[src/rtl/bridge_bus_pkg.sv]
// Shared types and default widths for the bridge bus master and its ack timer.
package bridge_bus_pkg;

    localparam int unsigned DefAddrW         = 27;
    localparam int unsigned DefDataW         = 16;
    localparam int unsigned DefBeW           = DefDataW / 8;
    localparam int unsigned DefTimeoutCycles = 1024;

    typedef enum logic [1:0] {
        StIdle = 2'd0,
        StBus  = 2'd1,
        StRsp  = 2'd2
    } bus_state_e;

endpackage

[src/rtl/bridge_ack_timer.sv]
// Counts strobe cycles of the current bridge transfer and flags when the ack wait expires.
module bridge_ack_timer #(
    parameter int unsigned Cycles = 1024
) (
    input  logic clk_i,
    input  logic rst_ni,
    input  logic load_i,
    input  logic inc_i,
    output logic expired_o
);

    localparam int unsigned CntW = $clog2(Cycles + 1);

    logic [CntW-1:0] cnt_q, cnt_d;

    // The count equals the number of strobe cycles seen so far, so the first strobe cycle is 1.
    always_comb begin
        cnt_d = cnt_q;
        if (load_i) begin
            cnt_d = CntW'(1);
        end else if (inc_i && !expired_o) begin
            cnt_d = cnt_q + CntW'(1);
        end
    end

    assign expired_o = (cnt_q >= CntW'(Cycles));

    always_ff @(posedge clk_i or negedge rst_ni) begin
        if (!rst_ni) begin
            cnt_q <= '0;
        end else begin
            cnt_q <= cnt_d;
        end
    end

endmodule

[src/rtl/bridge_bus_master.sv]
// Single-outstanding initiator for the 16-bit bridge bus with a valid/ready command/response pair.
// Optional ack timeout is enabled by defining BRIDGE_TIMEOUT_EN.
module bridge_bus_master
    import bridge_bus_pkg::*;
#(
    parameter int unsigned ADDR_W         = DefAddrW,
    parameter int unsigned DATA_W         = DefDataW,
    parameter int unsigned BE_W           = DefBeW,
    parameter int unsigned TIMEOUT_CYCLES = DefTimeoutCycles
) (
    input  logic              clk_clk,
    input  logic              reset_reset_n,
    input  logic              cmd_valid,
    output logic              cmd_ready,
    input  logic              cmd_write,
    input  logic [ADDR_W-1:0] cmd_addr,
    input  logic [BE_W-1:0]   cmd_be,
    input  logic [DATA_W-1:0] cmd_wdata,
    output logic              rsp_valid,
    input  logic              rsp_ready,
    output logic [DATA_W-1:0] rsp_rdata,
    output logic              rsp_error,
    output logic [ADDR_W-1:0] bridge_memory_address,
    output logic [BE_W-1:0]   bridge_memory_byte_enable,
    output logic              bridge_memory_read,
    output logic              bridge_memory_write,
    output logic [DATA_W-1:0] bridge_memory_write_data,
    input  logic              bridge_memory_acknowledge,
    input  logic [DATA_W-1:0] bridge_memory_read_data,
    output logic              busy
);

    if (TIMEOUT_CYCLES < 1) begin : g_bad_timeout
        $error("TIMEOUT_CYCLES must be at least 1");
    end

    bus_state_e        state_q, state_d;
    logic [ADDR_W-1:0] addr_q, addr_d;
    logic [BE_W-1:0]   be_q, be_d;
    logic [DATA_W-1:0] wdata_q, wdata_d;
    logic              rd_q, rd_d;
    logic              wr_q, wr_d;
    logic              rsp_valid_q, rsp_valid_d;
    logic [DATA_W-1:0] rsp_rdata_q, rsp_rdata_d;
    logic              rsp_err_q, rsp_err_d;
    logic              tmr_load;
    logic              tmo_expired;

`ifdef BRIDGE_TIMEOUT_EN
    bridge_ack_timer #(
        .Cycles (TIMEOUT_CYCLES)
    ) u_ack_timer (
        .clk_i     (clk_clk),
        .rst_ni    (reset_reset_n),
        .load_i    (tmr_load),
        .inc_i     (state_q == StBus),
        .expired_o (tmo_expired)
    );
`else
    // Without the timer the error flag can never be set and stays constant 0.
    assign tmo_expired = 1'b0;
`endif

    always_comb begin
        state_d     = state_q;
        addr_d      = addr_q;
        be_d        = be_q;
        wdata_d     = wdata_q;
        rd_d        = rd_q;
        wr_d        = wr_q;
        rsp_valid_d = rsp_valid_q;
        rsp_rdata_d = rsp_rdata_q;
        rsp_err_d   = rsp_err_q;
        tmr_load    = 1'b0;

        unique case (state_q)
            StIdle: begin
                if (cmd_valid) begin
                    if (cmd_write && (cmd_be == '0)) begin
                        // Nothing to write: answer at once without touching the bus.
                        state_d     = StRsp;
                        rsp_valid_d = 1'b1;
                        rsp_rdata_d = '0;
                        rsp_err_d   = 1'b0;
                    end else begin
                        state_d  = StBus;
                        addr_d   = cmd_addr & ~ADDR_W'(1);
                        be_d     = cmd_write ? cmd_be : '1;
                        wdata_d  = cmd_write ? cmd_wdata : '0;
                        rd_d     = !cmd_write;
                        wr_d     = cmd_write;
                        tmr_load = 1'b1;
                    end
                end
            end
            StBus: begin
                // An ack arriving on the expiry edge still completes the transfer normally.
                if (bridge_memory_acknowledge || tmo_expired) begin
                    state_d     = StRsp;
                    addr_d      = '0;
                    be_d        = '0;
                    wdata_d     = '0;
                    rd_d        = 1'b0;
                    wr_d        = 1'b0;
                    rsp_valid_d = 1'b1;
                    rsp_rdata_d = (bridge_memory_acknowledge && rd_q) ?
                                  bridge_memory_read_data : '0;
                    rsp_err_d   = !bridge_memory_acknowledge;
                end
            end
            StRsp: begin
                if (rsp_ready) begin
                    state_d     = StIdle;
                    rsp_valid_d = 1'b0;
                end
            end
            default: begin
                state_d = StIdle;
            end
        endcase
    end

    always_ff @(posedge clk_clk or negedge reset_reset_n) begin
        if (!reset_reset_n) begin
            state_q     <= StIdle;
            addr_q      <= '0;
            be_q        <= '0;
            wdata_q     <= '0;
            rd_q        <= 1'b0;
            wr_q        <= 1'b0;
            rsp_valid_q <= 1'b0;
            rsp_rdata_q <= '0;
            rsp_err_q   <= 1'b0;
        end else begin
            state_q     <= state_d;
            addr_q      <= addr_d;
            be_q        <= be_d;
            wdata_q     <= wdata_d;
            rd_q        <= rd_d;
            wr_q        <= wr_d;
            rsp_valid_q <= rsp_valid_d;
            rsp_rdata_q <= rsp_rdata_d;
            rsp_err_q   <= rsp_err_d;
        end
    end

    assign cmd_ready                 = (state_q == StIdle);
    assign busy                      = (state_q != StIdle);
    assign bridge_memory_address     = addr_q;
    assign bridge_memory_byte_enable = be_q;
    assign bridge_memory_write_data  = wdata_q;
    assign bridge_memory_read        = rd_q;
    assign bridge_memory_write       = wr_q;
    assign rsp_valid                 = rsp_valid_q;
    assign rsp_rdata                 = rsp_rdata_q;
    assign rsp_error                 = rsp_err_q;

endmodule

[config.mk]
export PLATFORM = asap7
export DESIGN_NAME = bridge_bus_master
export DESIGN_NICKNAME = d
export VERILOG_FILES = /design/src/rtl/bridge_bus_pkg.sv /design/src/rtl/bridge_ack_timer.sv /design/src/rtl/bridge_bus_master.sv
export SDC_FILE = /design/constraint.sdc
export NUM_CORES = 1
export LEC_CHECK = 0
export BUFFER_PORTS_ARGS = -buffer_cell BUFx3_ASAP7_75t_R
export CORE_UTILIZATION = 50
export CORNER = TC
export DETAILED_ROUTE_END_ITERATION = 8
export PLACE_DENSITY = 0.78
export SETUP_SLACK_MARGIN = 50.0
export SYNTH_ARGS = -nofsm -noshare
export SYNTH_HDL_FRONTEND = slang
export SYNTH_SLANG_ARGS = --single-unit
[constraint.sdc]
# times in ps, capacitances in fF
create_clock -name clk_clk -period 290 [get_ports clk_clk]
set_clock_uncertainty 15 [all_clocks]
set_input_delay 43.5 -clock clk_clk [delete_from_list [all_inputs] [get_ports clk_clk]]
set_output_delay 43.5 -clock clk_clk [all_outputs]
set_load 2 [all_outputs]
==> results of run 1 <==
registers in the layout, indices dropped and copies added, names as in the netlist:
signal and count:
bridge_memory_address 26, bridge_memory_write_data 16, rsp_rdata 16, bridge_memory_byte_enable 2, state_q 2, bridge_memory_read 1
bridge_memory_write 1, rsp_error 1, rsp_valid 1
area by class of cell:
class | count | area share
Sequential cell | 66 | 0.3661
Multi-Input combinational cell | 128 | 0.2136
Inverter | 69 | 0.04459
Timing Repair Buffer | 225 | 0.2795
Tap cell | 68 | 0.02902
Clock buffer | 16 | 0.02432
Tie cell | 67 | 0.04288
where the power goes:
part / leakage [uW] / internal [uW] / switching (uW) / total [uW]
clock network: 0.00198 / 95.4 / 91.1 / 187
registers: 0.0105 / 416 / 41.6 / 458
logic: 0.0393 / 388 / 366 / 754
routing by layer:
layer / vias up / wire, microns / global-route usage
M1: 1494 / - / -
M7: - / 0 / 0
M2: 2139 / 356 / 0.2054
M5: 0 / 83 / 0.05781
M4: 97 / 137 / 0.04423
M3: 326 / 587 / 0.2167
M6: 0 / 0 / 0
path summary, 6_finish.rpt:
kind,start,endpoint,slack [ps]
min in group clk_clk,cmd_be[0],state_q[0]$_DFFE_PN0P_,10
setup / recovery,state_q[0]$_DFFE_PN0P_,bridge_memory_address[6]$_DFFE_PN0P_,22
hold / removal,reset_reset_n,bridge_memory_address[12]$_DFFE_PN0P_,5
hold reg to reg,bridge_memory_write_data[2]$_DFFE_PN0P_,bridge_memory_write_data[2]$_DFFE_PN0P_,52
setup reg to reg,state_q[0]$_DFFE_PN0P_,bridge_memory_address[6]$_DFFE_PN0P_,22
max in group asynchronous,reset_reset_n,bridge_memory_write_data[12]$_DFFE_PN0P_,203
worst register-to-register path, delay by kind of cell (launching register included):
family / cells / stage delay (ps)
simple gates: 2 / 79
compound gates: 1 / 23
buf+inv: 2 / 52
flops: 1 / 82
cells by family (layout without fill, tap and decap cells):
| kind of cell | after synthesis | after routing | share of synthesized area |
|---|---|---|---|
| buf+inv | 95 | 310 | 0.1234 |
| compound gates | 69 | 69 | 0.1705 |
| other cells | 2 | 67 | 0.001938 |
| simple gates | 59 | 59 | 0.1499 |
| flops | 66 | 66 | 0.5543 |
what timing repair did:
action,CTS,global route
setup buffers,2,1
pin swaps,0,0
hold buffers,62,16
setup endpoints to repair,67,66
resized for setup,9,8
cloned,0,2
hold endpoints to repair,69,16
layout by cell type, fill, tap and decap left out, types with 6 or more instances in the layout:
master / synthesis / routed
AO22x1: 8 / 8
AO21x2: 41 / 41
BUFx6f: 6 / 6
AO22x2: 8 / 8
TIEHIx1: 1 / 66
INVx1: 68 / 67
AND5x1: 43 / 43
BUFx2: 18 / 90
AO21x1: 6 / 6
DFFASRHQNx1: 66 / 66
BUFx3: 1 / 139
metrics by stage:
step	hold slack (ps)	cell area (sq um)	power, uW	std cells
after floorplan	7.337	48.14	932.9	356
after global placement	50.25	60.08	1157	540
after detailed placement	50.30	60.08	1165	540
after CTS	0.1297	66.67	1374	620
after global routing	4.949	68.34	1443	639
final	4.790	68.34	1399	639
==> results.py, run 1 <==
metrics = {
    "timing": {
        "fmax_mhz": 3733,
        "slew_violations": 0,
        "min_period_ps": 267.9,
        "rsz0062_at_grt": "true",
        "worst_pin_slew_ps": 200.5,
        "fin_setup_tns_ps": 0,
        "fin_ws_ps": 22.15,
        "finalSetupViolations": 0,
        "period_share": 0.9236,
        "finalHoldViolations": 0,
        "maxSlewHeadroom": 0.3736,
    },
    "synthesis": {
        "yosysMostFrequentCell": "INVx1",
        "ys_top_cells_by_count": "INVx1 (68), DFFASRHQNx1 (66), AND5x1 (43)",
        "postSynthCellCount": 291,
        "netlist.area_leader.share": 0.5543,
        "synth_flop_cell": "DFFASRHQNx1",
        "ys_types": 27,
        "synth_area_leaders": "DFFASRHQNx1 (55%), AND5x1 (11%), AO21x2 (9.3%), INVx1 (6.6%), BUFx2 (2.9%)",
        "ys_seq_area_frac": 0.5543,
        "ys_warn_count": 1,
        "async_flop_share": 1.000,
        "syn_avg_cell_area_sq_um": 0.1551,
        "synth-seq-cells": 66,
        "synth_top_cell_by_area": "DFFASRHQNx1",
        "syn-cell-area_sq_um": 45.14,
    },
    "die": {
        "die_w_microns": 11.50,
        "placementRows": 34,
        "die_area_sq_um": 132.3,
        "core_sq_um": 86.75,
        "die_h_microns": 11.50,
        "start_util": 0.5203,
        "ios": 134,
    },
    "cells_and_area": {
        "syn_to_final_growth_pct": 51.39,
        "regArea_sq_um": 25.02,
        "multi_input_area_sq_um": 14.59,
        "n_fill_cell": 420,
        "drive_gt1_frac": 0.5324,
        "nNetsFinal": 633,
        "fin_util": 0.7877,
        "n_antenna_cell": 0,
    },
    "routing": {
        "vias": 4056,
        "routed_via_density": 6.347,
        "ant_nets": 0,
        "drt_iter0_drc": 89,
        "wl_per_cell_microns": 1.823,
        "first_pass_iters": 5,
        "wl_mm": 1.165,
        "drc": 0,
    },
    "clocking": {
        "cts_made_buffers": 9,
        "cts.sinks": 66,
        "clk_pin_slew_ps": 31,
        "clockBufferDepth": 2,
        "htreeDepth": 3,
        "clockRootBuffer": "BUFx2",
        "clock_latency_ps": 62,
        "cts_tree": "built",
    },
    "critical_path": {
        "crit_family": "flip-flops",
        "path_class": "reg2reg",
        "reg2reg_depth": 5,
        "crit_chain": "INVx2, OR4x2, NAND3x2, BUFx6f, AO21x2",
        "slowest_stage": "DFFASRHQNx1",
        "crit_fanout": 15,
        "critPathLaunchType": "flop",
        "critPathCaptureType": "flop",
        "critical_path_cell_count": 5,
        "worst-path-buf-inv": 2,
        "worstPathArrival_ps": 298,
        "slowest_delay_ps": 82,
        "required_ps": 321,
    },
    "grt": {
        "overflow": 0,
        "grt_pass1_wl_mm": 1.812,
        "grt_pass1_vias": 3867,
        "grt_max_degree": 67,
        "gr-usage-all-layers": 0.1061,
    },
    "placement": {
        "place_worst_setup_slack_ps": 16.43,
        "port_buffers": 131,
        "place_congestion": 0.5308,
        "hpwl_microns": 751.1,
    },
    "pwr": {
        "power.density_nw_per_um2": 20470,
        "leakagePower_uw": 0.05171,
        "ir_drop_mv": 7.254,
    },
    "run_status": {
        "status": "completed",
    },
    "hold_path": {
        "hold_path.class": "in2async",
    },
    "job": {
        "maxCapViolCount": 0,
    },
}
(Power assumes the default switching activity.)
==> run 2: changes to the inputs <==
- CELL_PAD_IN_SITES_DETAIL_PLACEMENT: unset -> 1
- CELL_PAD_IN_SITES_GLOBAL_PLACEMENT: unset -> 2
- CORE_UTILIZATION: 50 -> 29
- HOLD_SLACK_MARGIN: unset -> 8.0
- PLACE_DENSITY: 0.78 -> 0.75
- clock period: 290 -> 220 ps (I/O delays scaled with it)
==> results.py, run 2 (same netlist as run 1, synthesis figures left out) <==
metrics = {
    "run_status": {
        "status": "finished, violations left",
        "violations": "setup timing",
    },
    "cells_and_area": {
        "final_cell_mix": "BUFx3 (183), BUFx2 (111), INVx1 (66), DFFASRHQNx1 (66), TIEHIx1 (66)",
        "syn_to_final_growth_pct": 70.35,
        "largest_reg_flops": 26,
        "drive_gt1_frac": 0.5942,
        "finalNonFillerCells": 748,
        "n_antenna_cell": 0,
        "n_fill_cell": 1091,
        "nNetsFinal": 721,
        "regArea_sq_um": 25.02,
        "multi_input_area_sq_um": 14.68,
        "final_common_cell": "BUFx3",
    },
    "pwr": {
        "pwr-share-seq": 0.291,
        "ir_drop_mv": 5.005,
        "power.density_nw_per_um2": 26820,
        "p_clk_frac": 0.131,
        "switching_share": 0.3392,
        "p_switching_uw": 699.4,
        "p_comb_frac": 0.578,
        "leakagePower_uw": 0.06212,
        "power.total_uw": 2062,
        "p_int_uw": 1363,
    },
    "die": {
        "core_sq_um": 150.9,
        "ios": 134,
        "placementRows": 45,
        "die_area_sq_um": 209.6,
        "start_util": 0.2991,
        "die_w_microns": 14.48,
        "die_h_microns": 14.48,
    },
    "routing": {
        "first_pass_iters": 4,
        "drc": 0,
        "ant_nets": 0,
        "wl_per_cell_microns": 1.893,
        "vias": 4439,
        "drt_iter0_drc": 100,
        "wl_mm": 1.416,
        "routed_via_density": 5.934,
    },
    "grt": {
        "gr-usage-all-layers": 0.08212,
        "overflow": 0,
        "grt_max_degree": 30,
        "grt_pass1_vias": 4424,
        "grt_pass1_wl_mm": 2.188,
    },
    "timing": {
        "rsz0062_at_grt": "true",
        "whs_ps": 10.87,
        "fin_ws_ps": -35.01,
        "slew_violations": 0,
        "worst_pin_slew_ps": 121.2,
        "finalSetupViolations": 68,
        "min_period_ps": 255.0,
        "period_share": 1.159,
        "finalHoldViolations": 0,
        "maxSlewHeadroom": 0.6212,
        "fmax_mhz": 3921,
    },
    "critical_path": {
        "critical_path_cell_count": 5,
        "critPathLaunchType": "flop",
        "critPathCaptureType": "output pin",
        "reg2reg_depth": 6,
        "required_ps": 172,
        "crit_chain": "BUFx3, AND2x4, BUFx6f, INVx3, BUFx6f",
        "slowest_stage": "DFFASRHQNx1",
        "crit_fanout": 2,
        "worst-path-buf-inv": 4,
        "path_common_cell": "BUFx6f",
        "crit_family": "buffers and inverters",
        "slowest_delay_ps": 63,
        "path_class": "reg2out",
        "worstPathArrival_ps": 207,
    },
    "clocking": {
        "clk_pin_slew_ps": 20,
        "cts.sinks": 66,
        "clockRootBuffer": "BUFx4",
        "clockBufferDepth": 2,
        "clock_latency_ps": 60,
        "htreeDepth": 3,
        "cts_tree": "built",
        "cts_made_buffers": 9,
    },
    "placement": {
        "hpwl_microns": 896.8,
        "place_inst": 579,
        "place_congestion": 0.5592,
        "port_buffers": 131,
    },
    "hold_path": {
        "hold_depth": 4,
        "hold_path.class": "in2reg",
    },
    "job": {
        "maxCapViolCount": 0,
    },
}
==> run 2: cell types whose count changed in the layout (fill, tap and decap cells not counted) <==
cell,delta
BUFx3,+44
BUFx2,+21
BUFx6f,+11
BUFx4,+9
BUFx8,+4
BUFx10,-3
INVx3,+2
AND4x1,+1
AND4x2,-1
BUFx12f,-1
INVx1,-1
OA21x2,+1
==> run 2: layout make-up <==
class | instances | share of cell area
Clock inverter | 1 | 0.0009480
Timing Repair Buffer | 312 | 0.3472
Tap cell | 90 | 0.03413
Multi-Input combinational cell | 129 | 0.1909
Sequential cell | 66 | 0.3254
Clock buffer | 14 | 0.02332
Inverter | 69 | 0.04001
Tie cell | 67 | 0.03811
==> run 2: tightest hold or removal path: stages <==
cell and delay [ps]:
BUFx2 15, BUFx3 16, AND5x1 19, AO21x2 19
==> run 2: final timing paths <==
check	start	end	slack, ps
min in group asynchronous	reset_reset_n	bridge_memory_address[23]$_DFFE_PN0P_	19
worst max-delay path	state_q[0]$_DFFE_PN0P_	busy	-35
worst max register to register	state_q[0]$_DFFE_PN0P_	bridge_memory_address[22]$_DFFE_PN0P_	-35
max in group asynchronous	reset_reset_n	rsp_rdata[5]$_DFFE_PN0P_	112
worst min-delay path	cmd_wdata[8]	bridge_memory_write_data[8]$_DFFE_PN0P_	11
worst min register to register	bridge_memory_write_data[1]$_DFFE_PN0P_	bridge_memory_write_data[1]$_DFFE_PN0P_	55
==> run 2: through the flow <==
step	area [sq um]	setup TNS [ps]	utilization	worst slack, ps
finish	76.89	-2086	0.5096	-35.01
global route	76.89	-2512	0.5096	-42.93
CTS	74.93	-2089	0.4965	-36.15
detailed placement	62.85	-1620	0.4165	-38.04
global placement	62.85	-1534	0.4165	-34.26
floorplan	48.14	-2699	-	-50.96
==> run 2: power groups by stage <==
stage	Sequential, uW	Combinational, uW	Clock, uW
2_1_floorplan	606	624	0
3_3_place_gp	610	974	0
3_5_place_dp	612	980	0
4_1_cts	601	1140	274
5_1_grt	609	1250	286
6_report	601	1190	270
==> run 2: timing repair <==
item,in CTS,in global routing
endpoints found under the setup margin,132,132
endpoints found under the hold margin,86,9
pin swaps,2,1
gates cloned,2,0
setup buffers,26,15
resized for setup,11,0
hold buffers,102,9
==> run 2: layer usage <==
layer / global-route usage / part of all wire / wire length [microns] / up-vias
M1: - / - / - / 1671
M2: 0.1656 / 0.35 / 498 / 2390
M3: 0.1715 / 0.49 / 699 / 283
M4: 0.02339 / 0.085 / 121 / 95
M5: 0.04067 / 0.068 / 96 / 0
M6: 0 / 0 / 0 / 0
M7: 0 / 0 / 0 / -
==> run 3: changes to the inputs <==
==> constraint.sdc (replaced) <==
# times in ps, capacitances in fF
create_clock -name clk_clk -period 220 [get_ports clk_clk]
set_clock_uncertainty 15 [all_clocks]
set_input_delay 0 -clock clk_clk [delete_from_list [all_inputs] [get_ports clk_clk]]
set_output_delay 0 -clock clk_clk [all_outputs]
set_load 2 [all_outputs]
==> results.py, run 3 (same netlist as run 1, synthesis figures left out) <==
metrics = {
    "cells_and_area": {
        "syn_to_final_growth_pct": 89.73,
        "final_common_cell": "BUFx2",
        "n_antenna_cell": 0,
        "final_cell_mix": "BUFx2 (239), BUFx3 (186), INVx1 (66), DFFASRHQNx1 (66), TIEHIx1 (66)",
        "largest_reg_flops": 26,
        "nNetsFinal": 844,
        "n_fill_cell": 1181,
        "multi_input_area_sq_um": 14.58,
        "drive_gt1_frac": 0.6586,
        "regArea_sq_um": 25.02,
    },
    "clocking": {
        "cts.sinks": 66,
        "clock_latency_ps": 61,
        "clk_pin_slew_ps": 20,
        "cts_tree": "built",
        "htreeDepth": 3,
        "clockRootBuffer": "BUFx4",
        "cts_made_buffers": 9,
        "clockBufferDepth": 2,
    },
    "critical_path": {
        "required_ps": 249,
        "path_class": "reg2reg",
        "crit_fanout": 17,
        "worstPathArrival_ps": 284,
        "critPathCaptureType": "flop",
        "critPathLaunchType": "flop",
    },
    "die": {
        "placementRows": 45,
        "die_area_sq_um": 209.6,
        "core_sq_um": 150.9,
        "start_util": 0.2991,
        "die_h_microns": 14.48,
        "die_w_microns": 14.48,
        "ios": 134,
    },
    "routing": {
        "wl_m2_microns": 559,
        "first_pass_iters": 4,
        "m4_length_microns": 126,
        "drc": 0,
        "wl_m3_microns": 874,
        "routed_via_density": 5.839,
        "wl_per_cell_microns": 1.903,
        "wl_mm": 1.659,
        "ant_nets": 0,
        "drt_iter0_drc": 89,
        "vias": 5092,
    },
    "run_status": {
        "status": "finished, violations left",
        "violations": "setup timing",
    },
    "timing": {
        "rsz0062_at_grt": "true",
        "fin_setup_tns_ps": -2043,
        "finalSetupViolations": 67,
        "fmax_mhz": 3916,
        "worst_pin_slew_ps": 74.49,
        "fin_ws_ps": -35.34,
        "min_period_ps": 255.3,
        "period_share": 1.161,
        "finalHoldViolations": 0,
        "slew_violations": 0,
        "maxSlewHeadroom": 0.7672,
    },
    "placement": {
        "place_worst_setup_slack_ps": -38.20,
        "hpwl_microns": 886.4,
        "port_buffers": 131,
        "place_congestion": 0.5485,
    },
    "grt": {
        "grt_max_degree": 35,
        "grt_pass1_vias": 4378,
        "gr-usage-all-layers": 0.08014,
        "overflow": 0,
        "grt_pass1_wl_mm": 2.129,
    },
    "pwr": {
        "ir_drop_mv": 5.545,
        "power.total_uw": 2131,
        "leakagePower_uw": 0.07010,
        "power.density_nw_per_um2": 24880,
    },
    "job": {
        "maxCapViolCount": 0,
    },
    "hold_path": {
        "hold_path.class": "in2reg",
    },
}
==> run 3: path summary, 6_finish.rpt <==
kind | from | to | slack (ps) | cells after the start
worst max-delay path | state_q[0]$_DFFE_PN0P_ | rsp_rdata[1]$_DFFE_PN0P_ | -35 | 7
worst min-delay path | cmd_write | bridge_memory_read$_DFFE_PN0P_ | 12 | 6
worst max register to register | state_q[0]$_DFFE_PN0P_ | rsp_rdata[1]$_DFFE_PN0P_ | -35 | 7
worst min register to register | bridge_memory_write_data[1]$_DFFE_PN0P_ | bridge_memory_write_data[1]$_DFFE_PN0P_ | 55 | 2
max in group asynchronous | reset_reset_n | bridge_memory_address[20]$_DFFE_PN0P_ | 131 | 7
min in group asynchronous | reset_reset_n | bridge_memory_byte_enable[1]$_DFFE_PN0P_ | 22 | 7
==> run 3: metrics by stage <==
stage,utilization,std cells,hold slack [ps],cell area [sq um]
CTS,0.5015,741,-38.95,75.68
global placement,0.4107,573,-9.797,61.98
detailed placement,0.4107,573,-10.22,61.98
floorplan,-,356,-36.16,48.14
global route,0.5675,872,8.725,85.64
finish,0.5675,872,11.79,85.64
==> run 3: what timing repair did <==
item | in CTS | in global routing
setup buffers | 28 | 18
pin swaps | 2 | 1
endpoints found under the hold margin | 131 | 65
hold buffers | 124 | 113
gates resized for setup | 6 | 4
setup endpoints to repair | 132 | 132
==> run 3: power by group <==
group | total [uW] | switching (uW) | internal (uW)
clock | 287 | 122 | 165
combinational | 1240 | 549 | 691
sequential | 604 | 54.0 | 550
==> run 3: worst max-delay path, cell delays in order, from the launching register on <==
cell and delay (ps):
DFFASRHQNx1 63, BUFx3 25, AND2x2 22, BUFx3 18, AOI21x1 14, OR3x1 24, BUFx6f 26, AO22x1 29
==> run 3: per-layer routing <==
layer / track usage / up-vias / part of all wire
M1: - / 1916 / -
M2: 0.1624 / 2770 / 0.34
M3: 0.1596 / 306 / 0.53
M4: 0.02603 / 100 / 0.076
M5: 0.04597 / 0 / 0.060
M6: 0 / 0 / 0
M7: 0 / - / 0
==> run 3: layout make-up <==
type | instances | area share
clock buffer | 16 | 0.02332
tie | 67 | 0.03422
inverter | 69 | 0.03592
sequential | 66 | 0.2921
timing repair buffer | 436 | 0.4135
multi-input combinational | 128 | 0.1702
tap | 90 | 0.03064
